`config.mk`:
```
export PLATFORM = ihp-sg13g2
export DESIGN_NAME = sr_pulse_gen
export DESIGN_NICKNAME = d
export VERILOG_FILES = /design/src/rtl/sr_pulse_gen.sv
export SDC_FILE = /design/constraint.sdc
export NUM_CORES = 1
export LEC_CHECK = 0
export CAP_MARGIN = 20
export CORE_AREA = 20 20 83 86
export CTS_BUF_LIST = sg13g2_buf_4 sg13g2_buf_8
export DETAILED_ROUTE_END_ITERATION = 10
export DIE_AREA = 0 0 103 106
export DONT_BUFFER_PORTS = 1
export PLACE_DENSITY_LB_ADDON = 0.25
export SYNTH_ARGS = -nofsm -noshare
export SYNTH_HDL_FRONTEND = slang
export SYNTH_SLANG_ARGS = --single-unit
```
`constraint.sdc`:
```
create_clock -name clk -period 1.5 [get_ports clk]
set_input_delay 0.225 -clock clk [delete_from_list [all_inputs] [get_ports clk]]
set_output_delay 0.225 -clock clk [all_outputs]
set_load 0.02 [all_outputs]
```
`src/rtl/sr_pulse_gen.sv`:
```
// Set/clear request conditioner: synchronizes and debounces two raw buttons and
// turns each qualified press into a one-cycle, mutually exclusive strobe.
module sr_pulse_gen #(
   parameter int DEBOUNCE_CNT = 16,
   parameter int CNT_W        = 5
) (
   input  logic clk,
   input  logic n_rst,
   input  logic btn_set,
   input  logic btn_clr,
   output logic set_pulse,
   output logic clr_pulse,
   output logic conflict,
   output logic set_level,
   output logic clr_level
);

   localparam logic [CNT_W-1:0] CNT_LAST = CNT_W'(DEBOUNCE_CNT - 1);

   // Channel index 0 is set, 1 is clear throughout.
   logic [1:0]       sync1;
   logic [1:0]       sync2;
   logic [1:0]       stable;
   logic [1:0]       stable_d;
   logic [1:0]       rise;
   logic [CNT_W-1:0] cnt [2];

   // Two-flop synchronizer
   always_ff @(posedge clk or negedge n_rst) begin
      if (!n_rst) begin
         sync1 <= '0;
         sync2 <= '0;
      end else begin
         sync1 <= {btn_clr, btn_set};
         sync2 <= sync1;
      end
   end

   // Debounce: the synchronized level must disagree with the stable state for
   // DEBOUNCE_CNT consecutive cycles; any agreement restarts the count.
   always_ff @(posedge clk or negedge n_rst) begin
      if (!n_rst) begin
         stable <= '0;
         cnt[0] <= '0;
         cnt[1] <= '0;
      end else begin
         for (int i = 0; i < 2; i++) begin
            if (sync2[i] == stable[i]) begin
               cnt[i] <= '0;
            end else if (cnt[i] == CNT_LAST) begin
               stable[i] <= sync2[i];
               cnt[i]    <= '0;
            end else begin
               cnt[i] <= cnt[i] + CNT_W'(1);
            end
         end
      end
   end

   assign rise = stable & ~stable_d;

   // Edge detect and arbitration: simultaneous presses are dropped and flagged
   always_ff @(posedge clk or negedge n_rst) begin
      if (!n_rst) begin
         stable_d  <= '0;
         set_pulse <= 1'b0;
         clr_pulse <= 1'b0;
         conflict  <= 1'b0;
      end else begin
         stable_d  <= stable;
         set_pulse <= rise[0] & ~rise[1];
         clr_pulse <= rise[1] & ~rise[0];
         conflict  <= rise[0] & rise[1];
      end
   end

   assign set_level = stable[0];
   assign clr_level = stable[1];

endmodule
```
== Yosys cells after proc, flatten, opt, wreduce, memory -nomap -nowiden ==
Cells that the tools add are included.

* Register bits after elaboration: 21
* Bits of input ports: 4
* Output and inout bits: 5

* Reductions and logical operators: 2
* Bitwise operators: 9
* Multiplexer cells: 4
* $add $sub $neg: 2
* Equality and inequality tests: 4

{| class="wikitable"
|+ Operator list
! operator !! number
|-
| 5-bit 2-to-1 mux || 4
|-
| 5-bit by 1-bit adder with 5-bit output (second input constant) || 2
|-
| 5-bit by 4-bit equality test with 1-bit output (second input constant) || 2
|-
| 1-bit NOT || 4
|-
| 2-bit AND reduction || 2
|-
| 1-bit bitwise AND || 3
|-
| 2-bit bitwise AND || 1
|-
| 1-bit equality test || 2
|-
| 2-bit NOT || 1
|}

== Logic depth before layout (Yosys ltp) ==
Gate-level depths: netlist of run 1.

* Word-level depth: 4
* Gate-level depth with buffers: 3
* Depth with buffers taken out: 3

== Worst setup path after synthesis of run 1 ==
OpenSTA, ideal clock, no wires.

* Path kind: flip-flop to flip-flop
* Start point: reg cnt[5] (netlist name)
* End point: reg stable[0]
* Cell stages (with the launch flop): 4
* Data arrival time: 570 ps
* Slack: 808 ps
* Data required time: 1378 ps
* Setup time: 122 ps
* Cell sequence: dfrbpq_1 -> nand4_1 -> nor2_2 -> mux2_1

* Cells in the longest elaborated chain, start to end: 2

{| class="wikitable"
|+ RTL lines
! what !! RTL line !! source
|-
| start: declaration || 26 || <nowiki>logic [CNT_W-1:0] cnt [2];</nowiki>
|-
| start signal: indexed assignment || 54 || <nowiki>cnt[i] <= cnt[i] + CNT_W'(1);</nowiki>
|-
| 5-bit by 4-bit equality test with 1-bit output || 50 || <nowiki>end else if (cnt[i] == CNT_LAST) begin</nowiki>
|-
| 2-bit AND reduction (no line) || - ||
|-
| end signal: indexed assignment || 51 || <nowiki>stable[i] <= sync2[i];</nowiki>
|-
| end: declaration || 23 || <nowiki>logic [1:0] stable;</nowiki>
|}

Every way passes these cells.
A chain may end at the register's enable or synchronous reset.

== Worst setup path after layout of run 1 ==
* Start point: reg stable[1]
* End point: reg cnt[4] (netlist name)

* Cells in the longest elaborated chain, start to end: 2

{| class="wikitable"
|+ RTL lines
! what !! RTL line !! source
|-
| 1-bit equality test || 48 || <nowiki>if (sync2[i] == stable[i]) begin</nowiki>
|-
| 5-bit 2-to-1 mux || 48 ||
|}

Every way passes these cells.

==> key figures, run 1 <==
Synthesis
  – Cells after Synth: 56
  – Seq/Total Area, Yosys: between 70% and 80%
  – Post-synthesis cell area: about 1400 um2
  – Yosys warning total: 1
  – Syn avg cell area: ~25 um2
  – Syn_nets: 60
  – Yosys reg bits: 21
  – Netlist cell types: 12

Route
  – Vias: approximately 370
  – WL/cell: between 20 and 25 um
  – Post-DR vias/cell: ~5.7
  – DR iter-0 viols: 6
  – Drt first pass iters: 2
  – Routed WL: 1450 um
  – Detail Route Antenna Nets: 0
  – Drt drc: 0

Placement
  – Post-Place Worst Slack: roughly 720 ps
  – RePlAce Congestion: approximately 0.47
  – DP Wirelength: between 900 and 1000 um
  – Buffers on Ports: 0

Clock network
  – CTS tree: done
  – # resized after CTS: 0
  – Clock-pin slew on the worst setup and hold paths: roughly 40 ps
  – Post-CTS Hold Buffers: 0
  – # Post-CTS Setup Buffers: 0
  – Clock root buffer: buf_4
  – Clock sink count: 21
  – Later-pin clock latency in the skew report: around 180 ps
  – H-tree lvl count: 2
  – Clk buf depth: 2
  – CTS buffer count: 5

Timing
  – RSZ-0062 raised after global routing: no
  – Max-fanout violation count: 0
  – Fmax: about 1.3 GHz
  – Layout Skew: 2.71 ps
  – Relative slew slack: 91.1%
  – Hold Fails Final Rpt: 0
  – Fin. max-slew vios: 0
  – Final worst path period share: 52.3%
  – Setup_tns: 0 ps
  – PnR worst setup slack: between 700 and 800 ps
  – Final worst path period need: 785 ps
  – Final Setup Violations: 0
  – Slew @ Worst Pin: ~220 ps

Die
  – Cell Rows: 16
  – Die ar.: 10,900 um2
  – Core box area: ~3800 um2
  – Ports: 9
  – Die height: around 110 um
  – Initial core utilization: a little under two fifths
  – Tapcells inserted: 0
  – Die X: 103 um

Hold path
  – Hold WC Path Type: in -> reg

Status
  – Status: complete, no violations

Setup path
  – CP Class: reg -> reg
  – Worst Setup Start Kind: flop
  – CP Capture Type: flop
  – CP required: about 1600 ps
  – Arrival time worst endpoint: between 800 and 900 ps
  – Top fanout value on the critical path: 5

GRT
  – Largest net degree at the start of global routing: 22
  – First-pass GRT wire length: 2580 um
  – Total congestion overflow: 0
  – Vias in the first global route: roughly 400
  – Initial antenna violation count: 0
  – Tot GR Track Use: ~2.4%

Flow run
  – MaxCap Viol Count: 0

Finish
  – Multi-input logic area: 367 um2
  – Area grow syn2layout: 6.37%
  – Filler cells: ~230
  – Diodes inserted: 0
  – Share of layout cells above drive strength 1: between 10% and 20%
  – Layout Nets: between 60 and 70
  – Sequential cell area: between 1000 and 1500 um2

Power and ir drop
  – Pwr dens: roughly 700 nW/um2
  – Total Power: between 1 and 1.5 mW
  – Leakage: between 100 and 150 nW
  – Max rail drop VDD: 2.12 mV
critical path, stage by stage (launching register included):
cell and delay [ps]:
dfrbpq_1 280, xnor2_1 250, nor2b_1 70, and2_1 80
path summary, 6_finish.rpt:
check / startpoint / depth (start not counted) / end / slack, ps
max: stable[1]$_DFFE_PN0P_ / 3 / cnt[4]$_DFF_PN0_ / 710
min: btn_set / 0 / sync1[0]$_DFF_PN0_ / 60
max reg2reg: stable[1]$_DFFE_PN0P_ / 3 / cnt[4]$_DFF_PN0_ / 710
min reg2reg: sync1[0]$_DFF_PN0_ / 0 / sync2[0]$_DFF_PN0_ / 200
max in group asynchronous: n_rst / 0 / cnt[1]$_DFF_PN0_ / 1340
min in group asynchronous: n_rst / 0 / stable[0]$_DFFE_PN0P_ / 130
where the power goes:
part           internal [mW]  switching (mW)  total [mW]
logic                0.00797         0.00655      0.0145
clock network          0.129           0.118       0.247
registers              0.773         0.00947       0.782
flip-flops by register name (all words and copies together) (netlist names):
name and count:
stable_d 2, clr_pulse 1, cnt 10, stable 2, set_pulse 1, conflict 1, sync1 2, sync2 2
area by class of cell:
| type | instances | area share, % |
|---|---|---|
| clock buffer | 5 | 4.89 |
| sequential | 21 | 69.3 |
| multi-input combinational | 35 | 24.7 |
| clock inverter | 3 | 1.10 |
cells by family (layout without fill, tap and decap cells):
kind of cell           count (synthesis)  after routing  share of synthesized area, %
XOR/XNOR                               8              8                          8.32
buffers and inverters                  0              8                             0
flip-flops                            21             21                          73.7
multiplexers                           2              2                          2.60
AND/OR/NAND/NOR                       25             25                          15.3
cells in the mapped netlist:
cell      number  share of area (%)
mux2_1         2                2.6
xnor2_1        4                4.2
nand2b_1       2                1.3
nand2_1        2                1.0
nor2_2         2                1.6
nand4_1        2                1.6
and2_1         2                1.3
nor2b_1        4                2.6
nor2_1         9                4.7
xor2_1         4                4.2
dfrbpq_1      21                 74
nand3_1        2                1.3
stage by stage:
stage / instances / util [%] / area, um2 / hold slack [ps]
2_1_floorplan: 56 / - / 1400 / 184
3_3_place_gp: 56 / 37.0 / 1400 / 185
3_5_place_dp: 56 / 37.0 / 1400 / 185
4_1_cts: 64 / 39.3 / 1480 / 56.1
5_1_grt: 64 / 39.3 / 1480 / 45.4
6_report: 64 / 39.3 / 1480 / 64.0
cells in the final DEF, fill, tap and decap left out:
cell / n
and2_1: 2
buf_4: 5
dfrbpq_1: 21
inv_1: 3
mux2_1: 2
nand2_1: 2
nand2b_1: 2
nand3_1: 2
nand4_1: 2
nor2_1: 9
nor2_2: 2
nor2b_1: 4
xnor2_1: 4
xor2_1: 4
routing by layer:
| metal | GRT usage [%] | wire length (um) | vias up |
|---|---|---|---|
| Metal1 | - | - | 212 |
| Metal3 | 3.72 | 711 | 0 |
| Metal2 | 6.11 | 736 | 154 |
| Metal5 | 0 | 0 | - |
| Metal4 | 0 | 0 | 0 |
Note: power is estimated with default switching activity, not from simulation.
==> run 2: changes to the inputs <==
clock period = 0.8 ns   (was 1.5 ns; I/O delays follow)
==> run 2 against run 1 <==
  * Via count grew 9.6%
  * Global-route usage grew 0.14 points
  * Flip-flop and latch count is the same
  * Worst hold slack lost 38 ps
  * Critical endpoint is now clr_level
  * Largest power group unchanged
  * Highest routed layer unchanged
==> key figures, run 2 (synthesis gave the netlist of run 1 again) <==
Placement
  – Post-Place Worst Slack: 78.1 ps (-638 ps)
  – RePlAce Congestion: 0.484 (+2.3%)
  – DP Wirelength: 1080 um (+8.6%)
  – Buffers on Ports: 0 (unchanged)

Die
  – Ports: 9 (unchanged)
  – Die ar.: 10,900 um2 (unchanged)
  – Tapcells inserted: 0 (unchanged)
  – Die X: 103 um (unchanged)
  – Die height: 106 um (unchanged)
  – Initial core utilization: 37.0% (unchanged)
  – Core box area: 3770 um2 (unchanged)
  – Cell Rows: 16 (unchanged)

Setup path
  – Worst Setup Start Kind: flop
  – CP Class: reg -> out
  – Levels on crit path: 2 (-1)
  – CP top delay family: buffers and inverters
  – R2R setup slack: 80 ps (-630 ps)
  – CP required: 680 ps (-890 ps)
  – CP Capture Type: output port
  – RR Startpoint: cnt[7]$_DFF_PN0_
  – Worst path max stage delay: 200 ps (-80 ps)
  – Arrival time worst endpoint: 620 ps (-240 ps)
  – Top fanout value on the critical path: 4 (-1)
  – Reg2reg end: stable[0]$_DFFE_PN0P_
  – Critical-path cell list: buf_1 > buf_2
  – Slowest CP cell: dfrbpq_1
  – WP buf/inv: 2 (+2)
  – Reg2Reg Depth: 3 (unchanged)

Clock network
  – Clk buf depth: 2 (unchanged)
  – Later-pin clock latency in the skew report: 190 ps (about the same)
  – CTS buffer count: 5 (unchanged)
  – Clock root buffer: buf_4
  – CTS tree: done
  – H-tree lvl count: 2 (unchanged)
  – Clock sink count: 21 (unchanged)
  – Clock-pin slew on the worst setup and hold paths: 40 ps (about the same)

Power and ir drop
  – Max rail drop VDD: 5.12 mV (+140%)
  – Pwr dens: 1270 nW/um2 (+80%)
  – Leakage: 146 nW (-1.9%)
  – Total Power: 1.98 mW (+90%)

Finish
  – Filler cells: 220 (-3.9%)
  – Max reg flops: 10 (unchanged)
  – Biggest register: cnt
  – Diodes inserted: 0 (unchanged)
  – Commonest non-fill, non-tap cell in the layout: dfrbpq_1
  – Area grow syn2layout: 12.0%
  – Commonest non-fill, non-tap cells in the layout: dfrbpq_1, nor2_1, buf_4, buf_1
  – Multi-input logic area: 367 um2 (unchanged)
  – Sequential cell area: 1030 um2 (unchanged)
  – Layout Nets: 75 (+12%)
  – Share of layout cells above drive strength 1: 11.1% (+0.17 points)

Status
  – Status: complete, no violations

Timing
  – Layout Skew: 2.43 ps (-0.273 ps)
  – PnR worst setup slack: 61.3 ps (-653 ps)
  – Final worst path period need: between 700 and 800 ps
  – Setup_tns: 0 ps (unchanged)
  – Max-fanout violation count: 0 (unchanged)
  – Final worst path period share: 92.3%
  – Final Setup Violations: 0 (unchanged)
  – Relative slew slack: 91.8% (+0.76 points)
  – RSZ-0062 raised after global routing: no
  – Slew @ Worst Pin: 205 ps (-19.0 ps)
  – Fin. max-slew vios: 0 (unchanged)
  – Fmax: between 1 and 1.5 GHz
  – Hold Fails Final Rpt: 0 (unchanged)

Route
  – Drt drc: 0 (unchanged)
  – Vias: 401 (+9.6%)
  – Detail Route Antenna Nets: 0 (unchanged)
  – WL/cell: 23.2 um (+2.5%)
  – DR iter-0 viols: 30 (+24)
  – Drt first pass iters: 2 (unchanged)
  – Post-DR vias/cell: 5.57 (-2.6%)
  – Routed WL: 1670 um (+15%)

GRT
  – Tot GR Track Use: 2.51% (+0.14 points)
  – First-pass GRT wire length: 2720 um (+5.6%)
  – Vias in the first global route: 454 (+12%)
  – Total congestion overflow: 0 (unchanged)
  – Largest net degree at the start of global routing: 22 (unchanged)
  – Initial antenna violation count: 0 (unchanged)

Flow run
  – MaxCap Viol Count: 0 (unchanged)

Hold path
  – Hold WC Path Type: in -> async
==> run 2: timing repair <==
action,4_1_cts,5_1_grt
hold endpoints to repair,2,0
resized for setup,0,1
hold buffers,2,0
setup buffers,0,0
setup endpoints to repair,0,1
==> run 2: worst register-to-register path: cells and delay by family, from the launching register on <==
| family | cells | stage delay, ps |
|---|---|---|
| and+or+nand+nor | 2 | 240 |
| muxes | 1 | 160 |
| DFF | 1 | 210 |
==> run 2: where the power goes <==
part / total [mW] / internal [mW] / switching (mW)
logic: 0.0438 / 0.0238 / 0.0200
clock network: 0.477 / 0.241 / 0.236
registers: 1.46 / 1.45 / 0.0132
total: 1.98 / 1.71 / 0.269
==> run 2: routing by layer <==
metal,up-vias,track usage [%],routed length (um)
Metal3,0,4.58,794
Metal2,172,5.61,875
Metal5,-,0,0
Metal1,229,-,-
Metal4,0,0,0
==> run 2: worst max-delay path by stage <==
stage | from | to | slack (ps)
after floorplan | cnt[5]$_DFF_PN0_ | stable[0]$_DFFE_PN0P_ | 110
after global routing | stable[1]$_DFFE_PN0P_ | clr_level | 20
after global placement | cnt[6]$_DFF_PN0_ | stable[0]$_DFFE_PN0P_ | 90
final | stable[1]$_DFFE_PN0P_ | clr_level | 60
after detailed placement | stable[0]$_DFFE_PN0P_ | cnt[9]$_DFF_PN0_ | 80
after CTS | stable[1]$_DFFE_PN0P_ | clr_level | 30
==> run 2: stage by stage <==
step / cells / area [um2] / hold WS, ps / util (%)
5_1_grt: 72 / 1560 / 21.5 / 41.4
3_3_place_gp: 62 / 1440 / 152 / 38.1
2_1_floorplan: 56 / 1400 / 152 / -
6_report: 72 / 1560 / 26.3 / 41.4
4_1_cts: 72 / 1560 / 29.5 / 41.3
3_5_place_dp: 62 / 1440 / 152 / 38.1
==> run 2: final cells by class <==
type | instances | area share (%)
sequential | 21 | 65.9
multi-input combinational | 35 | 23.5
timing repair buffer | 8 | 4.99
clock buffer | 5 | 4.65
clock inverter | 3 | 1.05
==> run 3: changes to the inputs <==
==> constraint.sdc (replaced) <==
create_clock -name clk -period 0.8 [get_ports clk]
set_input_delay 0.12 -clock clk [delete_from_list [all_inputs] [get_ports clk]]
set_output_delay 0.12 -clock clk [all_outputs]
set_load 0.01 [all_outputs]
==> run 3 against run 2 <==
  * Global-route usage shrank 0.27 points
  * First-iteration DRC count down 60%
  * Power decreased by 1.1%
  * Worst hold slack gained 7.1 ps
  * Clock power fell by 4%
  * Count of clock-buffer cells in the layout unchanged
  * Setup slack better by 19 ps
  * Core utilization shrank 0.24 points
  * Critical endpoint is now stable[1]$_DFFE_PN0P_
==> key figures, run 3 (synthesis gave the netlist of run 1 again) <==
Status
  – Status: complete, no violations

Finish
  – Diodes inserted: 0 (unchanged)
  – Area grow syn2layout: 11.3%
  – Share of layout cells above drive strength 1: 9.86% (-1.3 points)
  – Biggest register: cnt
  – Commonest non-fill, non-tap cell in the layout: dfrbpq_1
  – Cell area after layout: 1550 um2 (-0.58%)
  – Fin cells: 71 (-1.4%)
  – Layout Nets: 74 (-1.3%)
  – Commonest non-fill, non-tap cells in the layout: dfrbpq_1, nor2_1, buf_4, buf_1
  – Max reg flops: 10 (unchanged)

Setup path
  – R2R setup slack: 80 ps (about the same)
  – Reg2Reg Depth: 3 (unchanged)
  – Top fanout value on the critical path: 3 (-1)
  – CP required: 870 ps (+190 ps)
  – CP Capture Type: flop
  – RR Startpoint: cnt[2]$_DFF_PN0_
  – Arrival time worst endpoint: 790 ps (+170 ps)
  – CP Class: reg -> reg
  – Reg2reg end: stable[1]$_DFFE_PN0P_
  – Worst Setup Start Kind: flop

Timing
  – Fin. max-slew vios: 0 (unchanged)
  – Layout Skew: 1.48 ps (-0.956 ps)
  – Slew @ Worst Pin: 199 ps (-5.86 ps)
  – Final worst path period share: 89.9% (-2.4 points)
  – PnR worst setup slack: 80.6 ps (+19.3 ps)
  – Max-fanout violation count: 0 (unchanged)
  – Setup_tns: 0 ps (unchanged)
  – RSZ-0062 raised after global routing: no
  – Fmax: 1.39 GHz (+2.7%)
  – Final worst path period need: 719 ps (-19.3 ps)
  – Relative slew slack: 92.1% (+0.23 points)
  – Final Setup Violations: 0 (unchanged)
  – Hold Fails Final Rpt: 0 (unchanged)

Route
  – Drt drc: 0 (unchanged)
  – Detail Route Antenna Nets: 0 (unchanged)
  – Vias: 392 (-2.2%)
  – WL/cell: 20.4 um (-12%)
  – Drt first pass iters: 4 (+2)
  – Routed WL: 1450 um (-13%)
  – Post-DR vias/cell: 5.52 (-0.87%)
  – DR iter-0 viols: 12 (-60%)

Die
  – Initial core utilization: 37.0% (unchanged)
  – Tapcells inserted: 0 (unchanged)
  – Die height: 106 um (unchanged)
  – Cell Rows: 16 (unchanged)
  – Ports: 9 (unchanged)
  – Core box area: 3770 um2 (unchanged)
  – Die ar.: 10,900 um2 (unchanged)
  – Die X: 103 um (unchanged)

GRT
  – First-pass GRT wire length: 2490 um (-8.5%)
  – Largest net degree at the start of global routing: 22 (unchanged)
  – Vias in the first global route: 416 (-8.4%)
  – Total congestion overflow: 0 (unchanged)
  – Initial antenna violation count: 0 (unchanged)
  – Tot GR Track Use: 2.24% (-0.27 points)

Power and ir drop
  – Total Power: 1.96 mW (-1.1%)
  – Leakage: 148 nW (+1.5%)
  – Pwr dens: 1260 nW/um2 (-0.51%)
  – Max rail drop VDD: 4.10 mV (-20%)

Clock network
  – # resized after CTS: 0 (unchanged)
  – Post-CTS Hold Buffers: 2 (unchanged)
  – Later-pin clock latency in the skew report: 180 ps (about the same)
  – Clock sink count: 21 (unchanged)
  – Clock root buffer: buf_4
  – CTS buffer count: 5 (unchanged)
  – Clock-pin slew on the worst setup and hold paths: 40 ps (about the same)
  – H-tree lvl count: 2 (unchanged)
  – Clk buf depth: 2 (unchanged)
  – # Post-CTS Setup Buffers: 0 (unchanged)
  – CTS tree: done

Placement
  – RePlAce Congestion: 0.488 (+0.76%)
  – DP Wirelength: 1040 um (-3.4%)
  – Post-Place Worst Slack: 84.3 ps (+6.13 ps)
  – Buffers on Ports: 0 (unchanged)
  – Post-DP Area: 1430 um2 (-0.50%)
  – Placed Instances: 61 (-1.6%)

Flow run
  – MaxCap Viol Count: 0 (unchanged)

Hold path
  – Hold WC Path Type: in -> async
## run 3: cell types whose count changed in the layout (fill, tap and decap cells not counted), sizes merged
cell  before  now
buf       11   10
## run 3: worst max path at each step
stage | from | to | slack (ps) | depth (start not counted)
after CTS | cnt[1]$_DFF_PN0_ | stable[1]$_DFFE_PN0P_ | 70 | 3
after global routing | cnt[1]$_DFF_PN0_ | stable[1]$_DFFE_PN0P_ | 20 | 3
after global placement | cnt[1]$_DFF_PN0_ | stable[1]$_DFFE_PN0P_ | 90 | 3
after detailed placement | cnt[2]$_DFF_PN0_ | stable[1]$_DFFE_PN0P_ | 80 | 3
final | cnt[2]$_DFF_PN0_ | stable[1]$_DFFE_PN0P_ | 80 | 3
after floorplan | cnt[5]$_DFF_PN0_ | stable[0]$_DFFE_PN0P_ | 110 | 3
## run 3: area by class of cell
type	count	area, um2
Sequential cell	21	1030
Multi-Input combinational cell	35	367
Fill cell	216	2220
Clock buffer	5	72.6
Timing Repair Buffer	7	68.9
Clock inverter	3	16.3
## run 3: stage by stage
stage | utilization [%] | hold slack, ps
after CTS | 41.2 | 34.8
after global routing | 41.2 | 27.3
final | 41.2 | 33.4
after global placement | 37.9 | 152
after floorplan | - | 152
after detailed placement | 37.9 | 152
## run 3: metal layers
metal   GRT usage [%]  routed length (um)  part of all wire (%)  up-vias
Metal1              -                   -                     -      225
Metal2           5.20                 721                    50      167
Metal3           3.95                 724                    50        0
Metal4              0                   0                     0        0
Metal5              0                   0                     0        -
## run 3: worst max-delay path: stages (launching register included)
cell and delay, ps:
dfrbpq_1 210, nand4_1 170, nor2_2 80, mux2_1 160
## run 3: power breakdown
group / internal, mW / switching [mW] / total, mW
registers: 1.45 / 0.0142 / 1.46
logic: 0.0222 / 0.0170 / 0.0392
clock network: 0.241 / 0.217 / 0.458
total: 1.71 / 0.248 / 1.96
